--- src/rtl/proj_tile_ctrl.sv ---
// Projection tile controller: walks the M x N output tiles of one projection
// (Q, K, V or O), fetching K reduction tile pairs into the MAC for each output
// tile and writing the result tile back before moving on.
module proj_tile_ctrl #(
   parameter int unsigned M_TILES = 2,
   parameter int unsigned N_TILES = 2,
   parameter int unsigned K_TILES = 4,
   parameter int unsigned ADDR_W  = 16
) (
   input  logic              clk,
   input  logic              reset,
   input  logic              proj_start,
   output logic              proj_done,
   output logic              busy,
   output logic [1:0]        proj_sel,
   output logic              rd_req,
   input  logic              rd_ready,
   output logic [ADDR_W-1:0] rd_addr_w,
   output logic [ADDR_W-1:0] rd_addr_x,
   output logic              mac_clear,
   output logic              mac_en,
   output logic              wr_req,
   input  logic              wr_ready,
   output logic [ADDR_W-1:0] wr_addr
);

   // Counter widths; a single-tile dimension still needs a 1-bit counter.
   localparam int unsigned MW = (M_TILES > 1) ? $clog2(M_TILES) : 1;
   localparam int unsigned NW = (N_TILES > 1) ? $clog2(N_TILES) : 1;
   localparam int unsigned KW = (K_TILES > 1) ? $clog2(K_TILES) : 1;

   typedef enum logic [2:0] {
      StIdle,
      StClr,
      StFetch,
      StMac,
      StWrite,
      StNext,
      StDone
   } state_e;

   state_e        state_q;
   state_e        state_d;

   logic [MW-1:0] m_q;
   logic [NW-1:0] n_q;
   logic [KW-1:0] k_q;
   logic [1:0]    sel_q;

   logic          m_last;
   logic          n_last;
   logic          k_last;

   assign m_last = (m_q == MW'(M_TILES - 1));
   assign n_last = (n_q == NW'(N_TILES - 1));
   assign k_last = (k_q == KW'(K_TILES - 1));

   // State register.
   always_ff @(posedge clk or posedge reset) begin
      if (reset) begin
         state_q <= StIdle;
      end else begin
         state_q <= state_d;
      end
   end

   // Next-state logic; ready inputs only matter in the state that raises the request.
   always_comb begin
      state_d = state_q;
      case (state_q)
         StIdle:  if (proj_start) state_d = StClr;
         StClr:   state_d = StFetch;
         StFetch: if (rd_ready) state_d = StMac;
         StMac:   state_d = k_last ? StWrite : StFetch;
         StWrite: if (wr_ready) state_d = StNext;
         StNext:  state_d = (m_last && n_last) ? StDone : StClr;
         StDone:  state_d = StIdle;
         default: state_d = StIdle;
      endcase
   end

   // Tile counters and projection selector.
   always_ff @(posedge clk or posedge reset) begin
      if (reset) begin
         m_q   <= '0;
         n_q   <= '0;
         k_q   <= '0;
         sel_q <= '0;
      end else begin
         case (state_q)
            StIdle: begin
               if (proj_start) begin
                  m_q <= '0;
                  n_q <= '0;
                  k_q <= '0;
               end
            end
            StClr: k_q <= '0;
            StMac: begin
               if (!k_last) k_q <= k_q + 1'b1;
            end
            StNext: begin
               // n is the inner loop; m advances when n wraps.
               if (n_last) begin
                  n_q <= '0;
                  m_q <= m_last ? '0 : m_q + 1'b1;
               end else begin
                  n_q <= n_q + 1'b1;
               end
            end
            StDone: sel_q <= sel_q + 1'b1;
            default: ;
         endcase
      end
   end

   // Moore outputs: the four datapath strobes are one per state, so they never overlap.
   always_comb begin
      proj_done = 1'b0;
      busy      = 1'b0;
      rd_req    = 1'b0;
      mac_clear = 1'b0;
      mac_en    = 1'b0;
      wr_req    = 1'b0;
      case (state_q)
         StClr: begin
            busy      = 1'b1;
            mac_clear = 1'b1;
         end
         StFetch: begin
            busy   = 1'b1;
            rd_req = 1'b1;
         end
         StMac: begin
            busy   = 1'b1;
            mac_en = 1'b1;
         end
         StWrite: begin
            busy   = 1'b1;
            wr_req = 1'b1;
         end
         StNext:  busy = 1'b1;
         StDone:  proj_done = 1'b1;
         default: ;
      endcase
   end

   assign proj_sel = sel_q;

   // Tile addresses, computed modulo 2^ADDR_W and forced to 0 while the request is idle.
   always_comb begin
      rd_addr_w = '0;
      rd_addr_x = '0;
      wr_addr   = '0;
      if (rd_req) begin
         rd_addr_w = ADDR_W'(sel_q) * ADDR_W'(N_TILES * K_TILES)
                   + ADDR_W'(n_q) * ADDR_W'(K_TILES)
                   + ADDR_W'(k_q);
         rd_addr_x = ADDR_W'(m_q) * ADDR_W'(K_TILES) + ADDR_W'(k_q);
      end
      if (wr_req) begin
         wr_addr = ADDR_W'(sel_q) * ADDR_W'(M_TILES * N_TILES)
                 + ADDR_W'(m_q) * ADDR_W'(N_TILES)
                 + ADDR_W'(n_q);
      end
   end

endmodule

--- config.mk ---
export PLATFORM = ihp-sg13g2
export DESIGN_NAME = proj_tile_ctrl
export DESIGN_NICKNAME = d
export VERILOG_FILES = /design/src/rtl/proj_tile_ctrl.sv
export SDC_FILE = /design/constraint.sdc
export NUM_CORES = 1
export LEC_CHECK = 0
export BUFFER_PORTS_ARGS = -buffer_cell sg13g2_buf_2
export CORE_AREA = 18 18 81 84
export CTS_CLUSTER_SIZE = 8
export DETAILED_ROUTE_END_ITERATION = 6
export DIE_AREA = 0 0 99 102
export PLACE_DENSITY = 0.78
export SKIP_CTS_REPAIR_TIMING = 1
export SLEW_MARGIN = 0
export SYNTH_ARGS = -nofsm -noshare
export SYNTH_HDL_FRONTEND = slang
export SYNTH_SLANG_ARGS = --single-unit
export TNS_END_PERCENT = 100
--- constraint.sdc ---
create_clock -name clk -period 1.43 [get_ports clk]
set_clock_uncertainty 0.2 [all_clocks]
set_input_delay 0.0715 -clock clk [delete_from_list [all_inputs] [get_ports clk]]
set_output_delay 0.0715 -clock clk [all_outputs]
set_load 0.01 [all_outputs]
==> impl_metrics.ini, run 1 <==
[cts]
numCtsBuffers = 3
htreeDepth = 1
cts_sinks = 9
path_clk_slew_ps = 50
cts_buffer_depth = 2
clockRootBuffer = buf_2
cts_tree = built
clk_latency_ps = 160

[critical_path]
start_kind = register
critPathCaptureType = primary output
worstPathRequired_ps = 1160
crit_type = reg2out
critical_path_arrival_ps = 940
cp_max_fo = 8

[pwr]
pwr-share-comb = 0.445
p_switching_uw = 398
p_leak_nw = 156
swShare = 0.345
seq_power_share = 0.467
vdd_drop_max_uv = 4040
power_density_nw_per_um2 = 717
clock_power_share = 0.088
internal_power_uw = 754

[routing]
wl_per_cell_um = 21.5
num_vias = 632
firstDrtPassIters = 4
wl_metal3_um = 1480
post-route-drc-count = 0
drt-metal2-wl_um = 1530
ant_nets = 0
drtIter0Drc = 64
wl_um = 3030
wl_metal4_um = 29
via_per_inst = 4.48

[place]
dp.cells = 134
port_buffers = 24
post-dp-hpwl_um = 2630
gp_congestion = 0.535

[hold_path]
hold_class = in2reg

[grt]
gr-usage-metal4 = 0
gr-total-overflow = 0
grt_pass1_wl_um = 4520
grt_max_degree = 9
use_metal2 = 0.102
use_metal3 = 0.0673
grt_usage = 0.0415
grt-busiest-layer = Metal2
grt_pass1_vias = 656
antenna_found_initial = 0

[timing]
rsz0062_at_grt = no
finalMaxSlewViolations = 0
hold_violations = 1
tightest_slew_ps = 223
drv_fanout = 0
hold-worst-slack_ps = -26.5
setup_viol = 0
fin_crit_sh = 0.847
fin_tns_setup_ps = 0
timing.fmax_ghz = 0.825
max-slew-margin-rel = 0.911
period_minus_slack_ps = 1210

[final_layout]
drive_gt1_frac = 0.227
num_antenna_cells = 0
fillers = 263
layoutNonFillerInstCount = 141
fin_nets = 147
area_growth_pct = 18.5

[die]
io_pins = 61
die_width_um = 99
initial_utilization = 0.338
die_area_sq_um = 10100
die_h_um = 102
nWellTaps = 0
core_sq_um = 4010
rows = 17

[job]
cap_violations = 0

[yosys]
synth_cell_types = 27
syn-instance-count = 111
synth_simple_gate_area_frac = 0.248
syn_avg_cell_area_sq_um = 12.2
synth_comb_area_leader = buffers and inverters
synth-xor-area-share = 0.0214
synth_seq_cells = 9
ys_seq_area_frac = 0.325
yosysWarnings = 1
synth_compound_area_frac = 0.128
synth_mux_area_frac = 0
syn_area_sq_um = 1360

[outcome]
outcome = finished with violations
failed_checks = hold timing
==> placed cells by master (no fill, tap or decap), drive strengths merged, types with 4 or more instances in the layout <==
| master | instances |
|---|---|
| a21oi | 4 |
| tielo | 36 |
| buf | 33 |
| dfrbpq | 9 |
| inv | 5 |
| and2 | 15 |
| nor2b | 7 |
| o21ai | 8 |
==> metrics by stage <==
step                      power (mW)   util  hold WS [ps]  area [sq um]  worst slack (ps)
after detailed placement        1.05  0.380          80.7          1520               355
after floorplan                0.944      -          42.1          1610               443
after CTS                       1.15  0.388         -89.8          1560               208
final                           1.15  0.400         -26.5          1610               219
after global placement          1.04  0.380          77.3          1520               398
after global routing            1.24  0.400          2.37          1610               143
==> worst max-delay path: stages (launching register included) <==
cell      delay [ps]
dfrbpq_1         260
nor2b_2          160
and2_2           160
and2_1           110
buf_2             90
==> cells in the mapped netlist (all sizes together) <==
master	count	area [sq um]
xor2	1	14.5
nor2	3	25.4
nor2b	7	70.8
nand4	1	10.9
dfrbpq	9	441
tielo	1	7.26
a21o	2	25.4
and2	15	138
nand3	2	18.1
o21ai	8	72.6
or2	1	9.07
nand2b	3	32.7
xnor2	1	14.5
a221oi	2	29.0
inv	4	21.8
a21oi	4	36.3
nand2	3	21.8
a22oi	1	10.8
nor3	1	9.07
buf	42	347
==> metal layers <==
| metal | up-vias | part of all wire |
|---|---|---|
| Metal3 | 8 | 0.49 |
| Metal1 | 346 | - |
| Metal5 | - | 0 |
| Metal4 | 0 | 0.0096 |
| Metal2 | 278 | 0.50 |
==> layout make-up <==
type	instances	area, sq um	share of cell area
Inverter	4	21.8	0.0136
Clock inverter	1	5.44	0.00339
Multi-Input combinational cell	55	539	0.336
Timing Repair Buffer	33	310	0.193
Sequential cell	9	441	0.275
Tie cell	36	261	0.163
Clock buffer	3	27.2	0.0169
==> worst paths after layout <==
path	depth (start not counted)	slack [ps]	start	endpoint
max	4	220	state_q[1]	rd_addr_x[1]
min	4	-30	wr_ready	state_q[0]
max reg2reg	4	330	state_q[1]	m_last
min reg2reg	1	110	proj_sel[1]	proj_sel[1]
max in group asynchronous	4	450	reset	state_q[0]
min in group asynchronous	3	290	reset	k_q[1]
==> cell families after synthesis <==
group / Yosys count
flip-flops: 9
AO/OA/AOI/OAI: 17
XOR/XNOR: 2
buffers and inverters: 46
AND/OR/NAND/NOR: 36
other: 1
==> state kept, by name (all words and copies together), names as in the netlist <==
| name | cells |
|---|---|
| state_q | 3 |
| k_q | 2 |
| proj_sel | 2 |
| m_last | 1 |
| n_last | 1 |
==> power groups by stage <==
stage          Combinational [mW]  Sequential, mW  Clock, mW
2_1_floorplan               0.419           0.525          0
3_3_place_gp                0.499           0.537          0
3_5_place_dp                0.511           0.542          0
4_1_cts                     0.512           0.537      0.102
5_1_grt                     0.579           0.545      0.114
6_report                    0.513           0.538      0.102
Note: power is estimated with default switching activity, not from simulation.
==> inputs of run 2 (changes only) <==
--- a/config.mk
+++ b/config.mk
@@ -5,6 +5,7 @@
 export SDC_FILE = /design/constraint.sdc
 export NUM_CORES = 1
 export LEC_CHECK = 0
+export ABC_AREA = 1
 export BUFFER_PORTS_ARGS = -buffer_cell sg13g2_buf_2
 export CORE_AREA = 18 18 81 84
 export CTS_CLUSTER_SIZE = 8
==> constraint.sdc (replaced) <==
create_clock -name clk -period 1 [get_ports clk]
set_clock_uncertainty 0.2 [all_clocks]
set_input_delay 0.05 -clock clk [delete_from_list [all_inputs] [get_ports clk]]
set_output_delay 0.05 -clock clk [all_outputs]
set_load 0.01 [all_outputs]
==> run 2 against run 1 <==
The flow finishes with violations (setup timing). Area after synthesis down 6.4%. Combinational power up 57%. Core utilization up 5.0 points. Critical path depth up 1. Final cell count up 16%. Sequential power up 42%. Synthesized cell count up 7.2%. Worst setup slack worse by 290 ps. Die area unchanged. Design area up 13%. Critical endpoint unchanged. Highest routed layer unchanged.
==> impl_metrics.ini, run 2 <==
[critical_path]
critPathSlowestCell = dfrbpq_2
worstPathCellList = inv_4 > nor3_2 > inv_4 > nor2_2 > buf_2
cp_max_fo = 7
cp_num_buf_inv = 3
crit_top_cell = inv_4
crit_type = reg2out
start_kind = register
cpPeakStageDelay_ps = 230
worstPathRequired_ps = 750
critical_path_arrival_ps = 820
crit_family = flip-flops
critPathCaptureType = primary output

[timing]
hold-worst-slack_ps = 48.6
hold_violations = 0
period_minus_slack_ps = 1070
fin_ws_ps = -73.6
setup_viol = 20
rsz0062_at_grt = yes
max-slew-margin-rel = 0.939
tightest_slew_ps = 153
timing.fmax_ghz = 0.931
finalMaxSlewViolations = 0
fin_crit_sh = 1.07
drv_fanout = 0
fin_tns_setup_ps = -984

[cts]
clockRootBuffer = buf_2
cts_tree = built
clk_latency_ps = 160
path_clk_slew_ps = 60
cts_buffer_depth = 2
cts_sinks = 9
numCtsBuffers = 3
htreeDepth = 1

[grt]
grt_pass1_vias = 656
gr-total-overflow = 0
grt_pass1_wl_um = 4630
grt_max_degree = 8
grt_usage = 0.0439
antenna_found_initial = 0

[routing]
wl_um = 3370
post-route-drc-count = 0
drtIter0Drc = 43
via_per_inst = 4.22
num_vias = 688
wl_metal4_um = 55
ant_nets = 0
drt-metal2-wl_um = 1980
wl_metal3_um = 1330
firstDrtPassIters = 4
wl_per_cell_um = 20.7

[final_layout]
num_antenna_cells = 0
drive_gt1_frac = 0.374
final_cell_mix = tielo (36), buf_2 (30), inv_1 (13), nor2_2 (13), nand3_1 (12)
fin_nets = 169
area_growth_pct = 42.5
final_cell_area_sq_um = 1810
largest_register_ff_count = 3
top_register = state_q
layout_commonest_cell = tielo

[die]
die_h_um = 102
die_area_sq_um = 10100
core_sq_um = 4010
initial_utilization = 0.316
io_pins = 61
nWellTaps = 0
die_width_um = 99
rows = 17

[yosys]
netlist.top_cell.by_area = dfrbpq_1
syn-instance-count = 119
ys.flop_type = dfrbpq_1
syn_area_sq_um = 1270
yosys.cell_count.top_type = buf_1
syn_avg_cell_area_sq_um = 10.7
synth_area_leaders = dfrbpq_1 (35%), buf_1 (22%), nor2_1 (9.2%)
synth_top_area_share = 0.348
ys_seq_area_frac = 0.348
yosysWarnings = 1
yosys-top-cells-count = buf_1 (38), inv_1 (19), nor2_1 (16)
synth_cell_types = 14
synth_seq_cells = 9

[place]
port_buffers = 24
post-place-ws_ps = -33.9
gp_congestion = 0.565
place_area_sq_um = 1530
post-dp-hpwl_um = 2710

[pwr]
p_leak_nw = 143
vdd_drop_max_uv = 16100
power_density_nw_per_um2 = 948

[job]
cap_violations = 0

[outcome]
outcome = finished with violations
failed_checks = setup timing

[hold_path]
hold_class = in2reg
run 2: changes by cell type after synthesis, moves of 2 or more:
cell,delta
a21o_1,-2
a221oi_1,-2
and2_1,-14
buf_8,-2
inv_1,+15
nand2_1,+9
nand2b_1,-2
nand3_1,+10
nor2_1,+14
nor2b_1,-4
nor2b_2,-2
o21ai_1,-5
run 2: per-layer routing:
layer | vias up | track usage | share of wire
Metal5 | - | 0 | 0
Metal4 | 0 | 0 | 0.016
Metal3 | 12 | 0.0654 | 0.39
Metal2 | 296 | 0.115 | 0.59
Metal1 | 380 | - | -
run 2: worst min-delay path, delay by kind of cell:
family / cells / cell delay, ps
buffers and inverters: 3 / 140
AND/OR/NAND/NOR: 2 / 170
AO/OA/AOI/OAI: 1 / 30
run 2: cells by family after synthesis:
| group | after synthesis | share of synthesized area |
|---|---|---|
| buffers and inverters | 57 | 0.299 |
| other | 1 | 0.00572 |
| AND/OR/NAND/NOR | 44 | 0.282 |
| AO/OA/AOI/OAI | 6 | 0.0429 |
| XOR/XNOR | 2 | 0.0229 |
| flip-flops | 9 | 0.348 |
run 2: area by class of cell:
class	instances	area [sq um]
inverters	19	131
multi-input cells	52	506
clock buffers	3	27.2
flip-flops and latches	9	446
repair buffers	43	430
tie cells	36	261
clock inverters	1	5.44
fillers	272	2200
run 2: where the power goes:
group	switching, mW	internal [mW]
Combinational	0.480	0.326
Clock	0.0791	0.0626
Sequential	0.0905	0.675
Total	0.649	1.06
run 2: per-stage QoR:
step | std cells | utilization | power (mW)
floorplan | 154 | - | 1.16
global placement | 148 | 0.381 | 1.39
detailed placement | 148 | 0.381 | 1.40
CTS | 152 | 0.389 | 1.54
global route | 163 | 0.451 | 1.86
finish | 163 | 0.451 | 1.71
run 2: final timing paths:
path	from	end	slack, ps	cells past startpoint
setup / recovery	state_q[1]	rd_addr_x[1]	-70	5
hold / removal	proj_start	k_q[1]	50	6
setup reg to reg	state_q[0]	k_q[0]	-70	6
hold reg to reg	proj_sel[0]	proj_sel[0]	100	1
max in group asynchronous	reset	m_last	90	4
min in group asynchronous	reset	state_q[1]	330	3
==> inputs of run 3 (changes only) <==
--- a/config.mk
+++ b/config.mk
@@ -7,11 +7,12 @@
 export LEC_CHECK = 0
 export ABC_AREA = 1
 export BUFFER_PORTS_ARGS = -buffer_cell sg13g2_buf_2
-export CORE_AREA = 18 18 81 84
+export CELL_PAD_IN_SITES_DETAIL_PLACEMENT = 0
+export CELL_PAD_IN_SITES_GLOBAL_PLACEMENT = 1
+export CORE_UTILIZATION = 25
 export CTS_CLUSTER_SIZE = 8
 export DETAILED_ROUTE_END_ITERATION = 6
-export DIE_AREA = 0 0 99 102
-export PLACE_DENSITY = 0.78
+export PLACE_DENSITY = 0.88
 export SKIP_CTS_REPAIR_TIMING = 1
 export SLEW_MARGIN = 0
 export SYNTH_ARGS = -nofsm -noshare
==> run 3 against run 2 <==
The run still ends with setup timing unresolved. Non-clock buffer count is 1 higher. Combinational power is 4.2% lower. Via count is 3.2% lower. Largest cell class unchanged. Critical path type unchanged. First-iteration DRC count is 35% lower. Critical path depth stayed put.
==> impl_metrics.ini, run 3 (synthesized netlist as in run 2, its figures left out) <==
[outcome]
outcome = finished with violations
failed_checks = setup timing

[die]
nWellTaps = 0
die_h_um = 106
core_sq_um = 4800
rows = 18
die_area_sq_um = 11300
io_pins = 61
initial_utilization = 0.264
die_width_um = 106

[pwr]
power_density_nw_per_um2 = 969
seq_power_share = 0.436
swShare = 0.354
p_leak_nw = 195
p_switching_uw = 608
vdd_drop_max_uv = 2720
internal_power_mw = 1.11
total_power_mw = 1.72
clock_power_share = 0.115
pwr-share-comb = 0.450

[timing]
hold_violations = 0
fin_ws_ps = -98.7
period_minus_slack_ps = 1100
drv_fanout = 0
fin_tns_setup_ps = -1310
setup_viol = 22
timing.fmax_ghz = 0.910
rsz0062_at_grt = yes
fin_crit_sh = 1.10
max-slew-margin-rel = 0.941
finalMaxSlewViolations = 0
tightest_slew_ps = 148

[final_layout]
drive_gt1_frac = 0.329
top_register = state_q
area_growth_pct = 39.8
fin_nets = 170
final_cell_mix = tielo (36), buf_2 (27), inv_1 (13)
final_cell_area_sq_um = 1770
fillers = 331
multi_input_area_sq_um = 477
num_antenna_cells = 0
ff_latch_area_sq_um = 446
largest_register_ff_count = 3
layout_commonest_cell = tielo

[routing]
ant_nets = 0
wl_metal3_um = 1270
firstDrtPassIters = 4
num_vias = 666
drt-metal2-wl_um = 1820
post-route-drc-count = 0
wl_um = 3160
wl_metal4_um = 62
drtIter0Drc = 28
via_per_inst = 4.06
wl_per_cell_um = 19.3

[cts]
htreeDepth = 1
cts_sinks = 9
path_clk_slew_ps = 40
clk_latency_ps = 170
cts_tree = built
clockRootBuffer = buf_4
numCtsBuffers = 3
cts_buffer_depth = 2

[critical_path]
critical_path_arrival_ps = 850
rr_worst_depth = 6
worstReg2RegStart = state_q[2]
start_kind = register
crit_path_start = state_q[2]
critPathCaptureType = primary output
worstPathRequired_ps = 750
cp_max_fo = 7
crit_type = reg2out

[place]
port_buffers = 24
gp_congestion = 0.510
post-place-ws_ps = 8.80
place_area_sq_um = 1570
post-dp-hpwl_um = 2620

[job]
cap_violations = 0

[hold_path]
min_from = proj_start
hold_class = in2reg
min_path_cells = 6

[grt]
gr-total-overflow = 0
grt_pass1_wl_um = 4400
grt_pass1_vias = 695
grt_usage = 0.0367
grt_max_degree = 9
antenna_found_initial = 0
-- run 3: cell types whose count changed in the layout (fill, tap and decap cells not counted) --
cell,change
nor2_1,+6
nor2_2,-6
buf_4,+4
buf_2,-3
inv_2,+3
inv_4,-3
buf_1,+2
buf_8,-1
dlygate4sd3_1,-1
nor3_1,+1
nor3_2,-1
-- run 3: per-layer routing --
layer   GRT usage  part of all wire
Metal5          0                 0
Metal3     0.0557              0.40
Metal2     0.0946              0.58
Metal4    0.00131             0.020
-- run 3: area by class of cell --
class / instances / area share
Clock inverter: 1 / 0.00307
Timing Repair Buffer: 44 / 0.236
Inverter: 19 / 0.0676
Clock buffer: 3 / 0.0246
Multi-Input combinational cell: 52 / 0.269
Sequential cell: 9 / 0.252
Tie cell: 36 / 0.147
-- run 3: worst paths after layout --
path / end / slack (ps)
min in group asynchronous: k_q[1] / 270
setup reg to reg: state_q[2] / -20
hold / removal: m_last / 20
max in group asynchronous: proj_sel[1] / 130
hold reg to reg: proj_sel[0] / 100
setup / recovery: rd_addr_w[3] / -100
-- run 3: power groups by stage --
| stage | combinational (mW) | sequential [mW] | clock, mW |
|---|---|---|---|
| 2_1_floorplan | 0.423 | 0.741 | 0 |
| 3_3_place_gp | 0.678 | 0.740 | 0 |
| 3_5_place_dp | 0.676 | 0.743 | 0 |
| 4_1_cts | 0.682 | 0.735 | 0.199 |
| 5_1_grt | 0.880 | 0.762 | 0.218 |
| 6_report | 0.772 | 0.749 | 0.197 |
-- run 3: worst max-delay path, cell delays in order (launching register included) --
cell and delay (ps):
dfrbpq_2 220, buf_8 90, nor3_2 140, inv_4 80
nor2_1 60, buf_2 90
-- run 3: metrics by stage --
step,cells,hold WS [ps],utilization
2_1_floorplan,154,-26.0,-
3_3_place_gp,153,57.0,0.327
3_5_place_dp,153,46.3,0.327
4_1_cts,157,-122,0.337
5_1_grt,164,50.9,0.369
6_report,164,25.0,0.369
